### config.mk
export PLATFORM = asap7
export DESIGN_NAME = seven_seg_scan_driver
export DESIGN_NICKNAME = d
export VERILOG_FILES = /design/src/rtl/seven_seg_pkg.sv /design/src/rtl/bin2bcd_seq.sv /design/src/rtl/seven_seg_scan_driver.sv
export SDC_FILE = /design/constraint.sdc
export NUM_CORES = 1
export LEC_CHECK = 0
export BUFFER_PORTS_ARGS = -buffer_cell BUFx4_ASAP7_75t_R
export CAP_MARGIN = 20
export CORE_UTILIZATION = 60
export CORNER = BC
export DETAILED_ROUTE_END_ITERATION = 10
export GPL_TIMING_DRIVEN = 0
export PLACE_DENSITY = 0.92
export SLEW_MARGIN = 5
export SYNTH_ARGS = -nofsm -noshare
export SYNTH_HDL_FRONTEND = slang
export SYNTH_HIERARCHICAL = 1
export SYNTH_MINIMUM_KEEP_SIZE = 0
export SYNTH_SLANG_ARGS = --single-unit
### constraint.sdc
# times in ps, capacitances in fF
create_clock -name clk -period 420 [get_ports clk]
set_clock_uncertainty 10 [all_clocks]
set_input_delay 21 -clock clk [delete_from_list [all_inputs] [get_ports clk]]
set_output_delay 21 -clock clk [all_outputs]
set_load 1 [all_outputs]
### src/rtl/seven_seg_pkg.sv
// Shared constants for the seven-segment scan driver: segment patterns,
// converter states and digit count.
package seven_seg_pkg;

  localparam int NUM_DIGITS = 4;
  localparam int BCD_W      = 4 * NUM_DIGITS;

  // Active-high patterns, bit 0 = a ... bit 6 = g
  localparam logic [6:0] SEG_0     = 7'h3F;
  localparam logic [6:0] SEG_1     = 7'h06;
  localparam logic [6:0] SEG_2     = 7'h5B;
  localparam logic [6:0] SEG_3     = 7'h4F;
  localparam logic [6:0] SEG_4     = 7'h66;
  localparam logic [6:0] SEG_5     = 7'h6D;
  localparam logic [6:0] SEG_6     = 7'h7D;
  localparam logic [6:0] SEG_7     = 7'h07;
  localparam logic [6:0] SEG_8     = 7'h7F;
  localparam logic [6:0] SEG_9     = 7'h6F;
  localparam logic [6:0] SEG_BLANK = 7'h00;

  typedef enum logic [1:0] {
    IDLE   = 2'd0,
    SHIFT  = 2'd1,
    COMMIT = 2'd2
  } conv_state_e;

  function automatic logic [6:0] bcd_to_seg(input logic [3:0] d);
    logic [6:0] s;
    case (d)
      4'd0:    s = SEG_0;
      4'd1:    s = SEG_1;
      4'd2:    s = SEG_2;
      4'd3:    s = SEG_3;
      4'd4:    s = SEG_4;
      4'd5:    s = SEG_5;
      4'd6:    s = SEG_6;
      4'd7:    s = SEG_7;
      4'd8:    s = SEG_8;
      4'd9:    s = SEG_9;
      default: s = SEG_BLANK;
    endcase
    return s;
  endfunction

  // Double-dabble correction: +3 on every nibble >= 5
  function automatic logic [BCD_W-1:0] dd_adjust(
    input logic [BCD_W-1:0] b
  );
    logic [BCD_W-1:0] r;
    r = b;
    for (int i = 0; i < NUM_DIGITS; i++) begin
      if (b[4*i +: 4] >= 4'd5)
        r[4*i +: 4] = b[4*i +: 4] + 4'd3;
    end
    return r;
  endfunction

endpackage

### src/rtl/bin2bcd_seq.sv
// Sequential double-dabble: one shift per clk, result held in bcd_out
// while done is high (COMMIT state).
module bin2bcd_seq
  import seven_seg_pkg::*;
#(
  parameter int VALUE_W = 14
) (
  input  logic               clk,
  input  logic               clr,
  input  logic               start,
  input  logic [VALUE_W-1:0] bin_in,
  output logic               busy,
  output logic               done,
  output logic [VALUE_W-1:0] latched,
  output logic [BCD_W-1:0]   bcd_out
);

  localparam int CNT_W = $clog2(VALUE_W + 1);

  conv_state_e        state_q;
  logic [VALUE_W-1:0] val_q;
  logic [VALUE_W-1:0] sh_q;
  logic [BCD_W-1:0]   scr_q;
  logic [CNT_W-1:0]   cnt_q;
  logic               busy_q;
  logic [BCD_W-1:0]   adj;

  assign adj = dd_adjust(scr_q);

  always_ff @(posedge clk or posedge clr) begin
    if (clr) begin
      state_q <= IDLE;
      val_q   <= '0;
      sh_q    <= '0;
      scr_q   <= '0;
      cnt_q   <= '0;
      busy_q  <= 1'b0;
    end else begin
      unique case (state_q)
        IDLE: begin
          if (start) begin
            val_q   <= bin_in;
            sh_q    <= bin_in;
            scr_q   <= '0;
            cnt_q   <= '0;
            busy_q  <= 1'b1;
            state_q <= SHIFT;
          end
        end
        SHIFT: begin
          if (cnt_q == CNT_W'(VALUE_W)) begin
            state_q <= COMMIT;
          end else begin
            scr_q <= {adj[BCD_W-2:0], sh_q[VALUE_W-1]};
            sh_q  <= {sh_q[VALUE_W-2:0], 1'b0};
            cnt_q <= cnt_q + 1'b1;
          end
        end
        COMMIT: begin
          busy_q  <= 1'b0;
          state_q <= IDLE;
        end
        default: state_q <= IDLE;
      endcase
    end
  end

  assign busy    = busy_q;
  assign done    = (state_q == COMMIT);
  assign latched = val_q;
  assign bcd_out = scr_q;

endmodule

### src/rtl/seven_seg_scan_driver.sv
// 4-digit multiplexed seven-segment driver with sequential BCD conversion.
// Optional macro LEADING_ZERO_BLANK_EN suppresses leading zero digits.
module seven_seg_scan_driver
  import seven_seg_pkg::*;
#(
  parameter int VALUE_W        = 14,
  parameter int MAX_VALUE      = 9999,
  parameter int SEG_ACTIVE_LOW = 1
) (
  input  logic               clk,
  input  logic               clr,
  input  logic               clk_en,
  input  logic [VALUE_W-1:0] value_in,
  input  logic [3:0]         dp_mask,
  input  logic               blank,
  output logic [3:0]         an,
  output logic [6:0]         seg,
  output logic               dp,
  output logic               busy
);

  localparam bit         INV     = (SEG_ACTIVE_LOW != 0);
  localparam logic [6:0] SEG_OFF = INV ? ~SEG_BLANK : SEG_BLANK;
  localparam logic       DP_OFF  = INV;

  logic [VALUE_W-1:0] value_sat;
  logic [VALUE_W-1:0] latched;
  logic               conv_start;
  logic               conv_busy;
  logic               conv_done;
  logic [BCD_W-1:0]   conv_bcd;

  logic [BCD_W-1:0]   disp_q, disp_d;
  logic [1:0]         idx_q, idx_d;
  logic [3:0]         an_q, an_d;
  logic [6:0]         seg_q, seg_d;
  logic               dp_q, dp_d;

  logic [3:0]         dig;
  logic [3:0]         lz;
  logic [3:0]         an_dec;
  logic [6:0]         seg_raw;
  logic [6:0]         seg_dec;
  logic               dp_dec;

  assign value_sat = (value_in > VALUE_W'(MAX_VALUE))
                   ? VALUE_W'(MAX_VALUE) : value_in;
  assign conv_start = (value_sat != latched);

  bin2bcd_seq #(
    .VALUE_W (VALUE_W)
  ) u_conv (
    .clk     (clk),
    .clr     (clr),
    .start   (conv_start),
    .bin_in  (value_sat),
    .busy    (conv_busy),
    .done    (conv_done),
    .latched (latched),
    .bcd_out (conv_bcd)
  );

`ifdef LEADING_ZERO_BLANK_EN
  logic z3, z2, z1;
  always_comb begin
    z3 = (disp_q[15:12] == 4'd0);
    z2 = z3 && (disp_q[11:8] == 4'd0);
    z1 = z2 && (disp_q[7:4] == 4'd0);
    lz = {z3 && !dp_mask[3],
          z2 && !dp_mask[2],
          z1 && !dp_mask[1],
          1'b0};
  end
`else
  assign lz = 4'b0000;
`endif

  // Scan registers sample disp_q, so a commit on a strobe edge shows
  // the old value until the next strobe.
  always_comb begin
    disp_d  = conv_done ? conv_bcd : disp_q;
    idx_d   = clk_en ? idx_q + 2'd1 : idx_q;
    dig     = disp_q[{idx_q, 2'b00} +: 4];
    an_dec  = lz[idx_q] ? 4'hF : ~(4'b0001 << idx_q);
    seg_raw = bcd_to_seg(dig);
    seg_dec = INV ? ~seg_raw : seg_raw;
    dp_dec  = dp_mask[idx_q] ^ INV;
    an_d    = an_q;
    seg_d   = seg_q;
    dp_d    = dp_q;
    if (clk_en) begin
      an_d  = an_dec;
      seg_d = seg_dec;
      dp_d  = dp_dec;
    end
    if (blank)
      an_d = 4'hF;
  end

  always_ff @(posedge clk or posedge clr) begin
    if (clr) begin
      disp_q <= '0;
      idx_q  <= 2'd0;
      an_q   <= 4'hF;
      seg_q  <= SEG_OFF;
      dp_q   <= DP_OFF;
    end else begin
      disp_q <= disp_d;
      idx_q  <= idx_d;
      an_q   <= an_d;
      seg_q  <= seg_d;
      dp_q   <= dp_d;
    end
  end

  assign an   = an_q;
  assign seg  = seg_q;
  assign dp   = dp_q;
  assign busy = conv_busy;

endmodule
==> run_results.csv, run 1 <==
group,metric,value,unit
placed_design,dp_hpwl,1.033,mm
cts,clkLatencyLatePin,48,ps
floorplanning,die_y,12.80,um
synthesis,synth_seq_cells,81,
synthesis,yosysUniqueCellTypes,41,
cts,path_clk_slew,19,ps
synthesis,syn_inst,527,
placed_design,dp_slack,92.37,ps
layout,fill_cells,532,
floorplanning,start_util,0.6186,
grt,grt_overflow,0,
routing,wirelength,1.357,mm
synthesis,synth_area_leaders,"DFFASRHQNx1, AO21x1, INVx1",
layout,antennaDiodeCount,0,
layout,drive_gt1_frac,0.3494,
setup_path,setup.worst_path.end_class,"register",
cts,cts-root-buf,"BUFx4",
setup_path,worstReg2RegStart,"u_conv/latched[5]",
sta,layout_min_cycle_time,298.7,ps
sta,setup-tns-final,0,ps
layout,area_growth,17.04,%
min_path,hp-class,"primary input to async pin",
pwr,power.density,21650,mW/mm^2
sta,rsz0062_at_grt,"no",
cts,post-cts-setup-buffers,0,
synthesis,synthesis.area,70.00,um^2
setup_path,critPathLaunch,"value_in[13]",
sta,worst_slack,121.3,ps
cts,clock_path_buffers,2,
setup_path,cp_max_fo,10,
routing,viasPerCell,7.053,
floorplanning,rows,39,
routing,antenna_left,0,
synthesis,synth_area_leader_cell,"DFFASRHQNx1",
floorplanning,die_w,12.80,um
setup_path,start_kind,"primary input",
cts,cts_tree,"built",
layout,nets,681,
floorplanning,die-area,163.9,um^2
grt,grt_first_pass_wirelength,2.220,mm
grt,grt_pass1_vias,4795,
sta,fmaxAchievable,3348,MHz
synthesis,postSynthAreaPerCell,0.1328,um^2
setup_path,cp_data_arrival_time,322,ps
sta,fin_crit_sh,0.7112,
synthesis,yosysWarnings,33,
layout,seqCellArea,30.71,um^2
placed_design,globalplace.congestion,0.5784,
pwr,power.leakage,44.13,nW
sta,relSlewSlack,0.3573,
cts,cts_max_level,3,
routing,vias,5233,
synthesis,yosysTopAreaCellShare,0.4387,
pwr,ir_drop,9.569,mV
floorplanning,core_area,113.2,um^2
sta,finalSetupViolCount,0,
outcome,status,"completed",
routing,first_pass_iters,4,
synthesis,yosysSeqAreaShare,0.4387,
sta,final-max-slew-violation-count,0,
sta,hold_violations,0,
layout,multi_input_area,32.66,um^2
routing,wl_per_cell,1.829,um
sta,worst_slew_pin_slew,205.7,ps
routing,drt_iter0_drc,125,
cts,cts.sinks,81,
grt,grt_max_degree,31,
setup_path,path_class,"primary input to register",
routing,drc,0,
flow_run,drv_cap,0,
setup_path,crit_required,443,ps
placed_design,io_buffers,34,
cts,cts_buffers,9,
grt,grt_util_all_layers,0.1026,
setup_path,rr_worst_depth,10,
floorplanning,pin_count,35,
cells in the mapped netlist (all sizes together):
library cell	number
OA211	31
AO221	6
AND3	33
OR5	1
AND2	18
NOR2	11
AO222	1
OA33	1
AO21	57
BUF	26
XNOR2	4
AO32	9
XOR2	6
AO22	2
OAI22	1
AOI21	8
DFFASRHQN	81
OA21	35
OR2	29
OA22	1
AOI22	3
AND5	4
NAND3	1
OR4	7
AND4	4
INV	94
NAND2	42
TIEHI	2
OR3	9
state kept, by name, indices dropped and copies added (netlist names):
register / cells
disp_q: 16
u_conv/latched: 14
u_conv/bcd_out: 16
u_conv/busy: 1
u_conv/state_q: 2
idx_q: 2
u_conv/sh_q: 14
an: 4
u_conv/cnt_q: 4
dp: 1
seg: 7
per-layer routing:
| metal | global-route usage | part of all wire | vias to the layer above | wire length (um) |
|---|---|---|---|---|
| M7 | 0 | 0 | - | 0 |
| M6 | 0 | 0 | 0 | 0 |
| M5 | 0.02960 | 0.020 | 0 | 27 |
| M4 | 0.01870 | 0.10 | 25 | 136 |
| M3 | 0.2299 | 0.56 | 399 | 758 |
| M2 | 0.2192 | 0.32 | 2857 | 434 |
| M1 | - | - | 1952 | - |
kinds of logic after synthesis:
family,after synthesis,share of synthesized area
and+or+nand+nor,159,0.2066
buffers and inverters,120,0.09352
DFF,81,0.4387
AOI/OAI and AO/OA,155,0.2368
xor gates and xnor gates,10,0.02312
other,2,0.001250
placed cells by master (no fill, tap or decap), drive strengths merged, types with 11 or more instances in the layout:
cell type / count
OR2: 29
NAND2: 42
NOR2: 11
OA211: 31
AND2: 18
BUF: 81
DFFASRHQN: 81
AO21: 57
TIEHI: 81
OA21: 35
AND3: 33
INV: 97
worst max-delay path, cell delays in order:
cell     delay, ps
BUFx2           10
BUFx4           21
OA21x2          25
AOI21x1         11
BUFx3           21
AND3x1          16
OR4x1           27
OR4x1           25
OR4x1           34
NAND3x1         28
OA21x2          31
BUFx6f          19
AO221x2         24
what timing repair did:
| item | CTS | global route |
|---|---|---|
| hold buffers | 6 | 0 |
| gates resized for setup | 0 | 0 |
| endpoints found under the hold margin | 19 | 0 |
| endpoints found under the setup margin | 0 | 0 |
per-stage QoR:
stage                     utilization  total power, mW  hold slack [ps]  area (um^2)  instances
after detailed placement       0.7043            1.571            28.79        79.69        720
after global placement         0.6999            1.545            28.42        79.20        718
final                          0.7240            1.774            2.258        81.93        742
after global routing           0.7240            1.825            1.460        81.93        742
after CTS                      0.7240            1.765           0.6355        81.93        742
after floorplan                     -            1.431            12.31        73.45        606
worst paths after layout:
check	end	slack, ps
min in group clk	an[3]	6
max in group asynchronous	seg[5]	295
setup / recovery	u_conv/bcd_out[3]	121
setup reg to reg	u_conv/bcd_out[3]	128
hold reg to reg	seg[3]	29
hold / removal	u_conv/latched[13]	2
cell type report:
| cell class | count | share of cell area |
|---|---|---|
| timing repair buffer | 42 | 0.05375 |
| multi-input combinational | 324 | 0.3986 |
| clock buffer | 13 | 0.01869 |
| inverter | 94 | 0.05125 |
| tap | 78 | 0.02776 |
| sequential | 81 | 0.3748 |
| clock inverter | 3 | 0.003203 |
| tie | 81 | 0.04325 |
| buffer | 26 | 0.02865 |
where the power goes:
| part | internal (mW) | switching (mW) |
|---|---|---|
| logic | 0.538 | 0.477 |
| clock network | 0.0938 | 0.104 |
| registers | 0.466 | 0.0943 |
| total | 1.10 | 0.676 |
No activity file was read; power rests on OpenSTA's default activity.
==> inputs of run 2 (changes only) <==
- CORE_UTILIZATION: 60 -> 55
- PLACE_DENSITY: 0.92 -> 0.89
- clock period: 420 -> 240 ps (I/O delays scaled with it)
==> run 2 against run 1 <==
  * Flip-flop and latch count unchanged
  * The run now ends with negative setup slack unresolved
  * Clock-buffer cell count decreased by 3
  * Clock power increased by 65%
  * Worst hold slack improved by 1.7 ps
==> run_results.csv, run 2 (synthesized netlist as in run 1, its figures left out) <==
group,metric,value,unit
placed_design,place_area,79.87,um^2
sta,rsz0062_at_grt,"yes",
setup_path,crit_path_top_delay_cell,"DFFASRHQNx1",
setup_path,path_class,"register to register",
layout,drive_gt1_frac,0.3853,
cts,cts.sinks,81,
grt,grt_util_all_layers,0.1001,
placed_design,dp_hpwl,1.010,mm
layout,layout_commonest_cell,"INVx1",
routing,wirelength,1.430,mm
sta,relSlewSlack,0.3348,
layout,fill_cells,601,
flow_run,drv_cap,0,
grt,grt_first_pass_wirelength,2.324,mm
routing,antenna_left,0,
sta,setup-tns-final,-1105,ps
cts,path_clk_slew,20,ps
routing,drt_iter0_drc,136,
layout,final_cell_mix,"INVx1, DFFASRHQNx1, TIEHIx1",
sta,worst_slack,-29.37,ps
setup_path,cp_num_buf_inv,3,
setup_path,cp_data_arrival_time,294,ps
sta,layout_min_cycle_time,269.4,ps
setup_path,start_kind,"register",
cts,cts_buffers,9,
routing,wl_per_cell,1.845,um
floorplanning,die_y,13.28,um
setup_path,slowest_delay,41,ps
cts,clkLatencyLatePin,48,ps
sta,fmaxAchievable,3712,MHz
cts,cts-root-buf,"BUFx4",
floorplanning,start_util,0.5630,
placed_design,globalplace.congestion,0.5886,
setup_path,cpMostUsedCell,"OR4x1",
floorplanning,die_w,13.28,um
outcome,violations,"negative setup slack",
layout,antennaDiodeCount,0,
grt,grt_max_degree,31,
floorplanning,pin_count,35,
floorplanning,rows,41,
layout,area_growth,21.43,%
sta,hold_ws,3.909,ps
cts,clock_path_buffers,2,
routing,drc,0,
sta,worst_slew_pin_slew,212.9,ps
pwr,ir_drop,16.12,mV
setup_path,cp_max_fo,5,
routing,first_pass_iters,4,
sta,final-max-slew-violation-count,0,
setup_path,path_cells,"INVx1 -> INVx2 -> AND3x1 -> OR4x1 -> OR4x1 -> OR4x1 -> NAND3x1 -> OA21x2 -> BUFx6f -> AO221x2",
outcome,status,"finished with violations",
floorplanning,core_area,124.3,um^2
placed_design,io_buffers,34,
min_path,hp-class,"primary input to register",
setup_path,setup.worst_path.end_class,"register",
routing,vias,5377,
cts,cts_tree,"built",
layout,nets,710,
cts,cts_max_level,3,
pwr,power.density,37780,mW/mm^2
grt,grt_overflow,0,
setup_path,crit_required,265,ps
sta,fin_crit_sh,1.122,
sta,hold_violations,0,
floorplanning,die-area,176.4,um^2
sta,finalSetupViolCount,49,
pwr,power.leakage,47.44,nW
routing,viasPerCell,6.938,
layout,final_cell_area,85.00,um^2
grt,grt_pass1_vias,4908,
setup_path,cp_top_family,"simple AND/OR/NAND/NOR gates",
-- run 2: area by class of cell --
type / instances / area, um^2 / area share
Timing Repair Buffer: 71 / 6.984 / 0.08216
Sequential cell: 81 / 30.71 / 0.3612
Multi-Input combinational cell: 324 / 32.91 / 0.3871
Inverter: 94 / 4.272 / 0.05026
Tie cell: 81 / 3.543 / 0.04168
Buffer: 26 / 2.552 / 0.03002
Clock inverter: 6 / 0.4957 / 0.005832
Clock buffer: 10 / 1.152 / 0.01355
Tap cell: 82 / 2.391 / 0.02813
-- run 2: through the flow --
| stage | utilization | setup WS, ps | total power, mW | std cells |
|---|---|---|---|---|
| 3_5_place_dp | 0.6424 | -70.01 | 2.738 | 724 |
| 4_1_cts | 0.6779 | -31.75 | 3.178 | 766 |
| 2_1_floorplan | - | -31.86 | 2.506 | 606 |
| 6_report | 0.6836 | -29.37 | 3.211 | 775 |
| 3_3_place_gp | 0.6384 | -67.67 | 2.702 | 722 |
| 5_1_grt | 0.6836 | -35.29 | 3.313 | 775 |
-- run 2: tightest hold or removal path: stages --
cell	delay, ps
BUFx4	18
OR2x2	18
OR2x2	16
OA21x2	11
-- run 2: metal layers --
layer	up-vias	GRT usage	wire length, um	share of wire
M3	380	0.2189	781	0.55
M2	2949	0.2190	467	0.33
M7	-	0	0	0
M1	2011	-	-	-
M6	0	0	0	0
M4	37	0.02036	143	0.10
M5	0	0.03038	38	0.027
-- run 2: final timing paths --
path,startpoint,slack (ps),depth (start not counted),end
worst min-delay path,value_in[10],4,4,u_conv/latched[10]
worst min register to register,seg[6],29,1,seg[6]
worst max-delay path,u_conv/latched[5],-29,10,u_conv/bcd_out[15]
max in group asynchronous,clr,120,3,seg[1]
worst max register to register,u_conv/latched[5],-29,10,u_conv/bcd_out[15]
min in group asynchronous,clr,5,4,u_conv/latched[6]
-- run 2: report_power, final --
group          internal (mW)  leakage (nW)  switching [mW]  total, mW
Sequential             0.816          9.35           0.166      0.982
Clock                  0.133          1.27           0.193      0.326
Combinational           1.04          36.8           0.860       1.90
Total                   1.99          47.4            1.22       3.21
-- run 2: timing repair --
item                                    CTS  global route
setup buffers                             9             3
gates cloned                              4             0
endpoints found under the setup margin   49            50
endpoints found under the hold margin    27             6
resized for setup                        23             1
hold buffers                             13             6
pin swaps                                 5             3
